==> src/rtl/danger_spawner.sv <==
// danger_spawner: owns the three on-screen obstacle slots. Spawns cactus/bird
// obstacles at pseudo-random gaps, scrolls them left on every move tick and
// retires them once they have scrolled past x=0. All outputs are registered.
module danger_spawner #(
    parameter int          SPAWN_X   = 700,
    parameter int          MIN_GAP   = 40,
    parameter int          INIT_GAP  = 60,
    parameter logic [15:0] LFSR_SEED = 16'hACE1
) (
    input  logic       clk,
    input  logic       rst,
    input  logic [1:0] game_state,
    input  logic       move_tick,
    input  logic [3:0] speed,
    input  logic       bird_en,
    output logic [9:0] danger_pos1,
    output logic [9:0] danger_pos2,
    output logic [9:0] danger_pos3,
    output logic [2:0] danger_type1,
    output logic [2:0] danger_type2,
    output logic [2:0] danger_type3,
    output logic       danger_en1,
    output logic       danger_en2,
    output logic       danger_en3
);

    typedef enum logic [1:0] {
        GS_INIT  = 2'd0,
        GS_START = 2'd1,
        GS_END   = 2'd2,
        GS_RESET = 2'd3
    } game_state_t;

    localparam logic [9:0]  SPAWN_POS    = 10'(SPAWN_X);
    localparam logic [7:0]  MIN_GAP_B    = 8'(MIN_GAP);
    localparam logic [7:0]  INIT_GAP_B   = 8'(INIT_GAP);
    localparam logic [2:0]  TYPE_NOTHING = 3'd5;
    localparam logic [15:0] LFSR_MASK    = 16'hB400;

    game_state_t gs;
    logic [15:0] lfsr_reg;
    logic [15:0] lfsr_next;
    logic [7:0]  gap_reg;
    logic        clear_all;
    logic        step;
    logic [2:0]  en_all;
    logic [2:0]  free;
    logic        spawn_go;
    logic [2:0]  spawn_sel;
    logic [2:0]  spawn_type;
    logic [9:0]  speed_ext;
    logic [9:0]  pos_all  [3];
    logic [2:0]  type_all [3];

    assign gs        = game_state_t'(game_state);
    assign clear_all = (gs == GS_INIT) || (gs == GS_RESET);
    assign step      = (gs == GS_START) && move_tick;
    assign speed_ext = {6'd0, speed};

    // Slots are judged free on their pre-tick enable, so a slot retiring on
    // this tick only becomes available on the next one.
    assign free      = ~en_all;
    assign spawn_go  = step && (gap_reg == 8'd0) && (|free);

    // Galois LFSR, right-shifting; free-runs in every game state
    assign lfsr_next = {1'b0, lfsr_reg[15:1]} ^ (lfsr_reg[0] ? LFSR_MASK : 16'h0000);

    // LFSR state register
    always_ff @(posedge clk) begin
        if (rst) begin
            lfsr_reg <= LFSR_SEED;
        end else begin
            lfsr_reg <= lfsr_next;
        end
    end

    // Lowest-index free slot receives the spawn
    always_comb begin
        spawn_sel = 3'b000;
        if (spawn_go) begin
            if (free[0]) begin
                spawn_sel = 3'b001;
            end else if (free[1]) begin
                spawn_sel = 3'b010;
            end else begin
                spawn_sel = 3'b100;
            end
        end
    end

    // Obstacle type: fold 5..7 onto cactus types, push birds to cacti when disabled
    always_comb begin
        spawn_type = lfsr_reg[2:0];
        if (spawn_type >= 3'd5) begin
            spawn_type = spawn_type - 3'd3;
        end
        if (!bird_en && (spawn_type < 3'd2)) begin
            spawn_type = spawn_type + 3'd2;
        end
    end

    // Gap counter: counts ticks down to the next spawn, sticks at 0 while all slots are busy
    always_ff @(posedge clk) begin
        if (rst || clear_all) begin
            gap_reg <= INIT_GAP_B;
        end else if (step) begin
            if (gap_reg != 8'd0) begin
                gap_reg <= gap_reg - 8'd1;
            end else if (|free) begin
                gap_reg <= MIN_GAP_B + {2'b00, lfsr_reg[15:10]};
            end
        end
    end

    genvar gi;
    generate
        for (gi = 0; gi < 3; gi++) begin : g_slot
            logic [9:0] pos_reg;
            logic [2:0] type_reg;
            logic       en_reg;

            // Per-slot scroll / retire / spawn register
            always_ff @(posedge clk) begin
                if (rst || clear_all) begin
                    en_reg   <= 1'b0;
                    pos_reg  <= 10'd0;
                    type_reg <= TYPE_NOTHING;
                end else if (step) begin
                    if (en_reg) begin
                        if (pos_reg < speed_ext) begin
                            en_reg   <= 1'b0;
                            pos_reg  <= 10'd0;
                            type_reg <= TYPE_NOTHING;
                        end else begin
                            pos_reg <= pos_reg - speed_ext;
                        end
                    end else if (spawn_sel[gi]) begin
                        en_reg   <= 1'b1;
                        pos_reg  <= SPAWN_POS;
                        type_reg <= spawn_type;
                    end
                end
            end

            assign en_all[gi]   = en_reg;
            assign pos_all[gi]  = pos_reg;
            assign type_all[gi] = type_reg;
        end
    endgenerate

    assign danger_en1   = en_all[0];
    assign danger_en2   = en_all[1];
    assign danger_en3   = en_all[2];
    assign danger_pos1  = pos_all[0];
    assign danger_pos2  = pos_all[1];
    assign danger_pos3  = pos_all[2];
    assign danger_type1 = type_all[0];
    assign danger_type2 = type_all[1];
    assign danger_type3 = type_all[2];

endmodule

==> config.mk <==
export PLATFORM = asap7
export DESIGN_NAME = danger_spawner
export DESIGN_NICKNAME = d
export VERILOG_FILES = /design/src/rtl/danger_spawner.sv
export SDC_FILE = /design/constraint.sdc
export NUM_CORES = 1
export LEC_CHECK = 0
export ABC_AREA = 1
export BUFFER_PORTS_ARGS = -buffer_cell BUFx2_ASAP7_75t_R
export CAP_MARGIN = 20
export CORE_MARGIN = 1
export CORE_UTILIZATION = 45
export CORNER = WC
export CTS_CLUSTER_SIZE = 14
export DETAILED_ROUTE_END_ITERATION = 7
export PLACE_DENSITY = 0.77
export REMOVE_ABC_BUFFERS = 1
export SLEW_MARGIN = 20
export SYNTH_ARGS = -nofsm -noshare
export SYNTH_HDL_FRONTEND = slang
export SYNTH_SLANG_ARGS = --single-unit
export TNS_END_PERCENT = 1
==> constraint.sdc <==
# times in ps, capacitances in fF
create_clock -name clk -period 1110 [get_ports clk]
set_input_delay 166.5 -clock clk [delete_from_list [all_inputs] [get_ports clk]]
set_output_delay 166.5 -clock clk [all_outputs]
set_load 1 [all_outputs]
==> results of run 1 <==
where the power goes:
part	total, mW	switching, mW	internal [mW]	leakage [nW]
combinational	0.0115	0.00664	0.00419	636
clock	0.0591	0.0215	0.0375	53.5
sequential	0.0570	0.000855	0.0560	183
cell type report:
type / instances / share of cell area
Timing Repair Buffer: 51 / 0.0559
Multi-Input combinational cell: 321 / 0.514
Inverter: 90 / 0.0630
Sequential cell: 66 / 0.290
Tap cell: 84 / 0.0369
Clock inverter: 2 / 0.00263
Clock buffer: 14 / 0.0384
critical path, cell delays in order:
cell and delay [ps]:
BUFx2 49, INVx1 68, AND2x2 108, INVx2 127, AOI21x1 71, INVx2 31
AOI21x1 22
cell families (layout without fill, tap and decap cells):
kind of cell / Yosys count / in the layout / synth area share
xor gates and xnor gates: 17 / 17 / 0.0462
adders and majority gates: 6 / 6 / 0.0170
DFF: 66 / 66 / 0.326
and+or+nand+nor: 167 / 167 / 0.274
AOI/OAI and AO/OA: 131 / 131 / 0.241
buffers and inverters: 105 / 157 / 0.0958
synthesized netlist by cell type, drive strengths merged:
| cell type | count | area (um^2) |
|---|---|---|
| AND2 | 31 | 2.77 |
| AND3 | 10 | 0.875 |
| AND4 | 1 | 0.102 |
| AO21 | 32 | 2.80 |
| AOI21 | 45 | 5.25 |
| AOI211 | 2 | 0.350 |
| BUF | 15 | 1.49 |
| DFFHQN | 66 | 19.2 |
| FA | 3 | 0.612 |
| INV | 90 | 4.17 |
| MAJ | 3 | 0.394 |
| NAND2 | 67 | 6.09 |
| NAND3 | 11 | 2.03 |
| NOR2 | 46 | 4.20 |
| OA21 | 15 | 1.53 |
| OA211 | 5 | 0.583 |
| OAI21 | 32 | 3.73 |
| OR3 | 1 | 0.0875 |
| XNOR2 | 1 | 0.160 |
| XOR2 | 16 | 2.57 |
final timing paths:
check	from	to	slack, ps
max	rst	danger_pos3[0]	530
min	lfsr_reg[8]	lfsr_reg[7]	69
max reg2reg	danger_en1	danger_type2[2]	606
min reg2reg	lfsr_reg[8]	lfsr_reg[7]	69
cell usage in the layout, fill, tap and decap left out, types with 2 or more instances in the layout:
cell / n
NAND2x1: 63
OA211x2: 5
BUFx2: 51
AND2x2: 30
NAND3x2: 2
MAJx2: 3
AO21x1: 32
OAI21x1: 32
OA21x2: 15
INVx2: 8
AOI21x1: 45
NOR2x1: 43
FAx1: 3
AND3x1: 10
NAND2x2: 4
BUFx24: 3
INVx1: 79
BUFx4: 9
NOR2x2: 3
INVx3: 2
DFFHQNx1: 66
XOR2x2: 16
NAND3x1: 9
INVx5: 2
AOI211x1: 2
per-layer routing:
metal / up-vias / GRT usage / routed length, um
M1: 1626 / - / -
M2: 2114 / 0.161 / 408
M3: 170 / 0.149 / 506
M4: 46 / 0.0217 / 67
M5: 0 / 0.0265 / 35
M6: 0 / 0 / 0
M7: - / 0 / 0
through the flow:
stage	setup slack, ps	cell area (um^2)
6_report	530	66.5
5_1_grt	517	66.5
4_1_cts	536	66.5
3_5_place_dp	435	63.7
3_3_place_gp	440	63.7
2_1_floorplan	503	57.5
==> flow_metrics.tcl, run 1 <==
set metrics [dict create \
    routed_wl_um 1020 \
    drive_above_1_share 0.290 \
    drc 0 \
    ys_types 32 \
    gp_congestion 0.532 \
    die_area_um2 181 \
    ctsResizeCount 0 \
    cts_hold_buf 0 \
    num-fill-cells 672 \
    finalSetupViolations 0 \
    grt_usage 0.0736 \
    dp_cells 612 \
    multiInputGateArea_um2 34.1 \
    ios 52 \
    synth-seq-cells 66 \
    path_clk_slew_ps 34 \
    fin_crit_sh 0.522 \
    die_height_um 13.5 \
    hold_slack_ps 68.7 \
    power.leakage_nw 872 \
    critPathMaxFanout 24 \
    skew_ps 6.23 \
    cts_max_level 3 \
    outcome "finished, final reports clean" \
    rsz0062_at_grt "false" \
    coreArea_um2 129 \
    cp_data_arrival_time_ps 648 \
    die_x_um 13.5 \
    cts_setup_buffers 0 \
    finalSetupTns_ps 0 \
    grt_pass1_wl_um 1720 \
    wire_per_inst_um 1.62 \
    regArea_um2 19.2 \
    syn_area_per_cell_um2 0.120 \
    hold_violations 0 \
    cts_num_sinks 66 \
    viasPerCell 6.30 \
    cts_buffer_depth 2 \
    n_antenna_cell 0 \
    area_delta_synth_final_pct 12.6 \
    cts_buffers 9 \
    critical_path.endpoint_type "flop" \
    max_slew_margin 0.303 \
    cts_tree "done" \
    fmax_mhz 1720 \
    finish.utilization 0.514 \
    root_buffer "BUFx4" \
    grt_pass1_vias 3762 \
    dp.final_hpwl_um 811 \
    total_power_uw 128 \
    portBuffers 51 \
    insertion_delay_ps 93 \
    largest_reg_flops 16 \
    whs_path_depth 1 \
    tightest_slew_ps 223 \
    post_layout_nonfiller_instances 628 \
    p_per_area_mw_per_mm2 1920 \
    peakVddDrop_mv 0.853 \
    min_period_ps 580 \
    ys_warn_count 1 \
    yosysSeqAreaShare 0.326 \
    crit_type "input port to flop" \
    startpoint_type "input port" \
    syn_area_um2 59.0 \
    ant_nets 0 \
    std_cell_rows 42 \
    crit_required_ps 1178 \
    drtPass1Iterations 3 \
    reg2reg_depth 9 \
    slew_violations 0 \
    hp-class "flop to flop" \
    initial_core_util 0.457 \
    maxCapViolCount 0 \
    grt_max_degree 25 \
    final_nets 552 \
    grt_overflow_total 0 \
    via_count 3956 \
    syn_inst 492 \
    drt_iter0_drc 69 \
]
Note: power is estimated with default switching activity, not from simulation.
==> run 2, diff against run 1 <==
- PLACE_DENSITY: 0.77 -> 0.79
- clock period: 1110 -> 530 ps (I/O delays scaled with it)
==> flow_metrics.tcl, run 2 (synthesized netlist as in run 1, its figures left out) <==
set metrics [dict create \
    drc 0 \
    ios 52 \
    cts_setup_buffers 0 \
    die_height_um 13.5 \
    p_per_area_mw_per_mm2 3810 \
    finish.utilization 0.515 \
    coreArea_um2 129 \
    slew_violations 0 \
    drtPass1Iterations 4 \
    dp.final_hpwl_um 822 \
    ctsResizeCount 0 \
    grt_pass1_wl_um 1750 \
    multiInputGateArea_um2 34.1 \
    fmax_mhz 2120 \
    hold-path-endpoint "lfsr_reg[2]" \
    switching_power_uw 57.3 \
    power.leakage_nw 871 \
    hold_slack_ps 26.5 \
    cts_tree "done" \
    slowest_stage "DFFHQNx1" \
    wire_per_inst_um 1.63 \
    startpoint_type "flop" \
    cpPeakStageDelay_ps 112 \
    viasPerCell 6.23 \
    layout_common_cells "INVx1, DFFHQNx1, NAND2x1" \
    n_antenna_cell 0 \
    finalInstanceArea_um2 66.5 \
    root_buffer "BUFx4" \
    tightest_slew_ps 173 \
    ant_nets 0 \
    reg2reg_depth 10 \
    cts_hold_buf 0 \
    internal-power_uw 195 \
    grt_usage 0.0750 \
    min_from "rst" \
    cts_num_sinks 66 \
    cp_data_arrival_time_ps 542 \
    via_count 3940 \
    grt_max_degree 22 \
    timing.critical_path.buf_inv 3 \
    final_nets 557 \
    fin_crit_sh 0.892 \
    cts_max_level 3 \
    maxCapViolCount 0 \
    num-fill-cells 671 \
    r2r_end "danger_type2[0]" \
    drt_iter0_drc 74 \
    path_delay_family "compound AO/OA/AOI/OAI gates" \
    largest_reg_flops 16 \
    regToRegStartpoint "gap_reg[0]" \
    routed_wl_um 1030 \
    path_cells "NAND2x2, NOR2x2, NAND2x1, INVx5, NAND2x2, OAI21x1, INVx4, OAI21x1, INVx2, AOI21x1" \
    p_sw_frac 0.226 \
    pwr-share-seq 0.471 \
    critPathMaxFanout 8 \
    critical_path.endpoint_type "flop" \
    finalSetupViolations 0 \
    path_clk_slew_ps 34 \
    ff2ff_setup_slack_ps 57 \
    whs_path_depth 2 \
    max_slew_margin 0.461 \
    total_power_uw 254 \
    placed_area_um2 64.1 \
    initial_core_util 0.457 \
    pwr-share-clk 0.436 \
    hp-class "input port to flop" \
    gp_congestion 0.548 \
    area_delta_synth_final_pct 12.6 \
    regArea_um2 19.2 \
    crit_required_ps 599 \
    die_x_um 13.5 \
    skew_ps 6.03 \
    std_cell_rows 42 \
    portBuffers 51 \
    layout_commonest_cell "INVx1" \
    crit_type "flop to flop" \
    die_area_um2 181 \
    hold_violations 0 \
    outcome "finished, final reports clean" \
    min_period_ps 473 \
    grt_pass1_vias 3967 \
    cts_buffers 9 \
    combPwrFrac 0.093 \
    drive_above_1_share 0.296 \
    insertion_delay_ps 92 \
    peakVddDrop_mv 1.64 \
    rsz0062_at_grt "false" \
    finalSetupTns_ps 0 \
    cts_buffer_depth 2 \
    grt_overflow_total 0 \
]
run 2: cell types whose count changed in the layout (fill, tap and decap cells not counted), sizes merged:
cell / change
INV: -1
BUF: +5
run 2: cell type report:
cell class / count / share of cell area
inverter: 90 / 0.0629
timing repair buffer: 56 / 0.0614
clock buffer: 14 / 0.0349
tap: 84 / 0.0368
sequential: 66 / 0.289
multi-input combinational: 321 / 0.513
clock inverter: 1 / 0.00110
run 2: worst max path at each step:
| stage | startpoint | to | slack, ps | cells after the start |
|---|---|---|---|---|
| 3_5_place_dp | speed[1] | danger_pos3[0] | 35 | 10 |
| 6_report | gap_reg[0] | danger_type2[0] | 57 | 10 |
| 3_3_place_gp | speed[1] | danger_pos3[8] | 43 | 10 |
| 4_1_cts | gap_reg[0] | danger_type2[0] | 63 | 10 |
| 5_1_grt | danger_pos3[0] | danger_pos3[0] | 41 | 10 |
| 2_1_floorplan | rst | danger_pos3[0] | 10 | 6 |
run 2: layer usage:
metal	routed length, um	part of all wire	global-route usage
M7	0	0	0
M6	0	0	0
M5	45	0.044	0.0271
M4	68	0.066	0.0302
M3	520	0.51	0.156
M2	394	0.38	0.152
run 2: metrics by stage:
stage / worst slack (ps) / instances
after floorplan: 9.65 / 477
after global placement: 43.4 / 617
after detailed placement: 34.7 / 617
after CTS: 62.6 / 632
after global routing: 41.5 / 632
final: 57.2 / 632
run 2: power by group through the flow:
| stage | logic [mW] | registers [mW] | clock network, mW |
|---|---|---|---|
| floorplan | 0.0190 | 0.123 | 0 |
| global placement | 0.0235 | 0.124 | 0 |
| detailed placement | 0.0238 | 0.124 | 0 |
| CTS | 0.0238 | 0.119 | 0.112 |
| global route | 0.0250 | 0.119 | 0.115 |
| finish | 0.0237 | 0.119 | 0.111 |
==> run 3, diff against run 2 <==
- CORE_MARGIN: 1 -> 2
- RECOVER_POWER: not set -> 50
==> flow_metrics.tcl, run 3 (synthesized netlist as in run 1, its figures left out) <==
set metrics [dict create \
    hold_violations 0 \
    std_cell_rows 41 \
    critical_path.endpoint_type "flop" \
    worstSetupStartpoint "gap_reg[0]" \
    final_nets 558 \
    grt_overflow_total 0 \
    startpoint_type "flop" \
    crit_end "danger_pos3[8]" \
    reg2reg_depth 9 \
    path_clk_slew_ps 34 \
    ff2ff_setup_slack_ps 64 \
    outcome "finished, final reports clean" \
    n_antenna_cell 0 \
    skew_ps 6.31 \
    gp_congestion 0.565 \
    fmax_mhz 2150 \
    finalSetupTns_ps 0 \
    drtPass1Iterations 4 \
    ios 52 \
    die_area_um2 239 \
    cts_buffer_depth 2 \
    viasPerCell 6.44 \
    peakVddDrop_mv 2.03 \
    routed_wl_um 1090 \
    die_height_um 15.5 \
    grt_pass1_vias 3831 \
    grt_usage 0.0567 \
    fin_crit_sh 0.880 \
    initial_core_util 0.468 \
    maxCapViolCount 0 \
    coreArea_um2 126 \
    die_x_um 15.5 \
    tightest_slew_ps 163 \
    min_period_ps 466 \
    cts_buffers 9 \
    cts_max_level 3 \
    regToRegStartpoint "gap_reg[0]" \
    drt_iter0_drc 95 \
    r2r_end "danger_pos3[8]" \
    root_buffer "BUFx4" \
    crit_required_ps 600 \
    cts_setup_buffers 0 \
    layout_common_cells "INVx1, DFFHQNx1, NAND2x1" \
    p_per_area_mw_per_mm2 3910 \
    wire_per_inst_um 1.73 \
    drc 0 \
    cts_hold_buf 0 \
    grt_pass1_wl_um 1790 \
    ant_nets 0 \
    portBuffers 51 \
    via_count 4069 \
    largest_reg_flops 16 \
    cts_num_sinks 66 \
    max_slew_margin 0.491 \
    crit_type "flop to flop" \
    slew_violations 0 \
    critPathMaxFanout 8 \
    rsz0062_at_grt "false" \
    area_delta_synth_final_pct 12.9 \
    cp_data_arrival_time_ps 537 \
    cts_tree "done" \
    hp-class "input port to flop" \
    finalSetupViolations 0 \
    insertion_delay_ps 92 \
    total_power_uw 261 \
    power.leakage_nw 874 \
    grt_max_degree 20 \
    dp.final_hpwl_um 887 \
    layout_commonest_cell "INVx1" \
    ctsResizeCount 0 \
    drive_above_1_share 0.295 \
]
[run 3: cell count changes in the layout (fill, tap and decap cells not counted)]
cell / change
BUFx10: +1
INVx3: -2
BUFx2: +2
INVx1: +2
INVx2: -1
[run 3: layout make-up]
cell class,count,area [um^2]
tap,82,2.39
sequential,66,19.2
fill,632,59.5
clock buffer,16,2.60
multi-input combinational,321,34.1
timing repair buffer,57,4.16
inverter,90,4.14
[run 3: report_power, final]
| group | switching, mW | internal, mW |
|---|---|---|
| sequential | 0.00177 | 0.117 |
| combinational | 0.0140 | 0.00900 |
| clock | 0.0417 | 0.0759 |
| total | 0.0575 | 0.202 |
[run 3: how the worst min path moves through the flow]
stage,from,endpoint,slack (ps),cells past startpoint
floorplan,lfsr_reg[6],lfsr_reg[5],67,1
global placement,lfsr_reg[8],lfsr_reg[7],69,1
detailed placement,lfsr_reg[7],lfsr_reg[6],70,1
CTS,rst,lfsr_reg[14],27,2
global route,rst,lfsr_reg[14],25,2
finish,rst,lfsr_reg[14],28,2
[run 3: per-stage QoR]
step                hold WS (ps)  setup WS [ps]  cells  instance area (um^2)  utilization
finish                      28.3           63.9    632                  66.7        0.528
global route                25.3           39.4    632                  66.7        0.528
CTS                         26.5           63.4    632                  66.7        0.529
detailed placement          69.8           39.2    616                  64.1        0.508
global placement            68.7           47.0    616                  64.1        0.508
floorplan                   67.4           9.65    477                  57.5            -
[run 3: critical path, stage by stage, from the launching register on]
cell,delay (ps)
DFFHQNx1,109
NAND2x2,42
NOR2x2,28
NAND2x1,41
INVx5,28
NAND3x2,34
AOI21x1,58
AOI21x1,51
INVx2,28
AOI21x1,22
[run 3: per-layer routing]
layer	vias up	global-route usage	wire length, um
M1	1637	-	-
M2	2199	0.119	422
M3	187	0.115	542
M4	46	0.0259	94
M5	0	0.0149	32
M6	0	0	0
M7	-	0	0
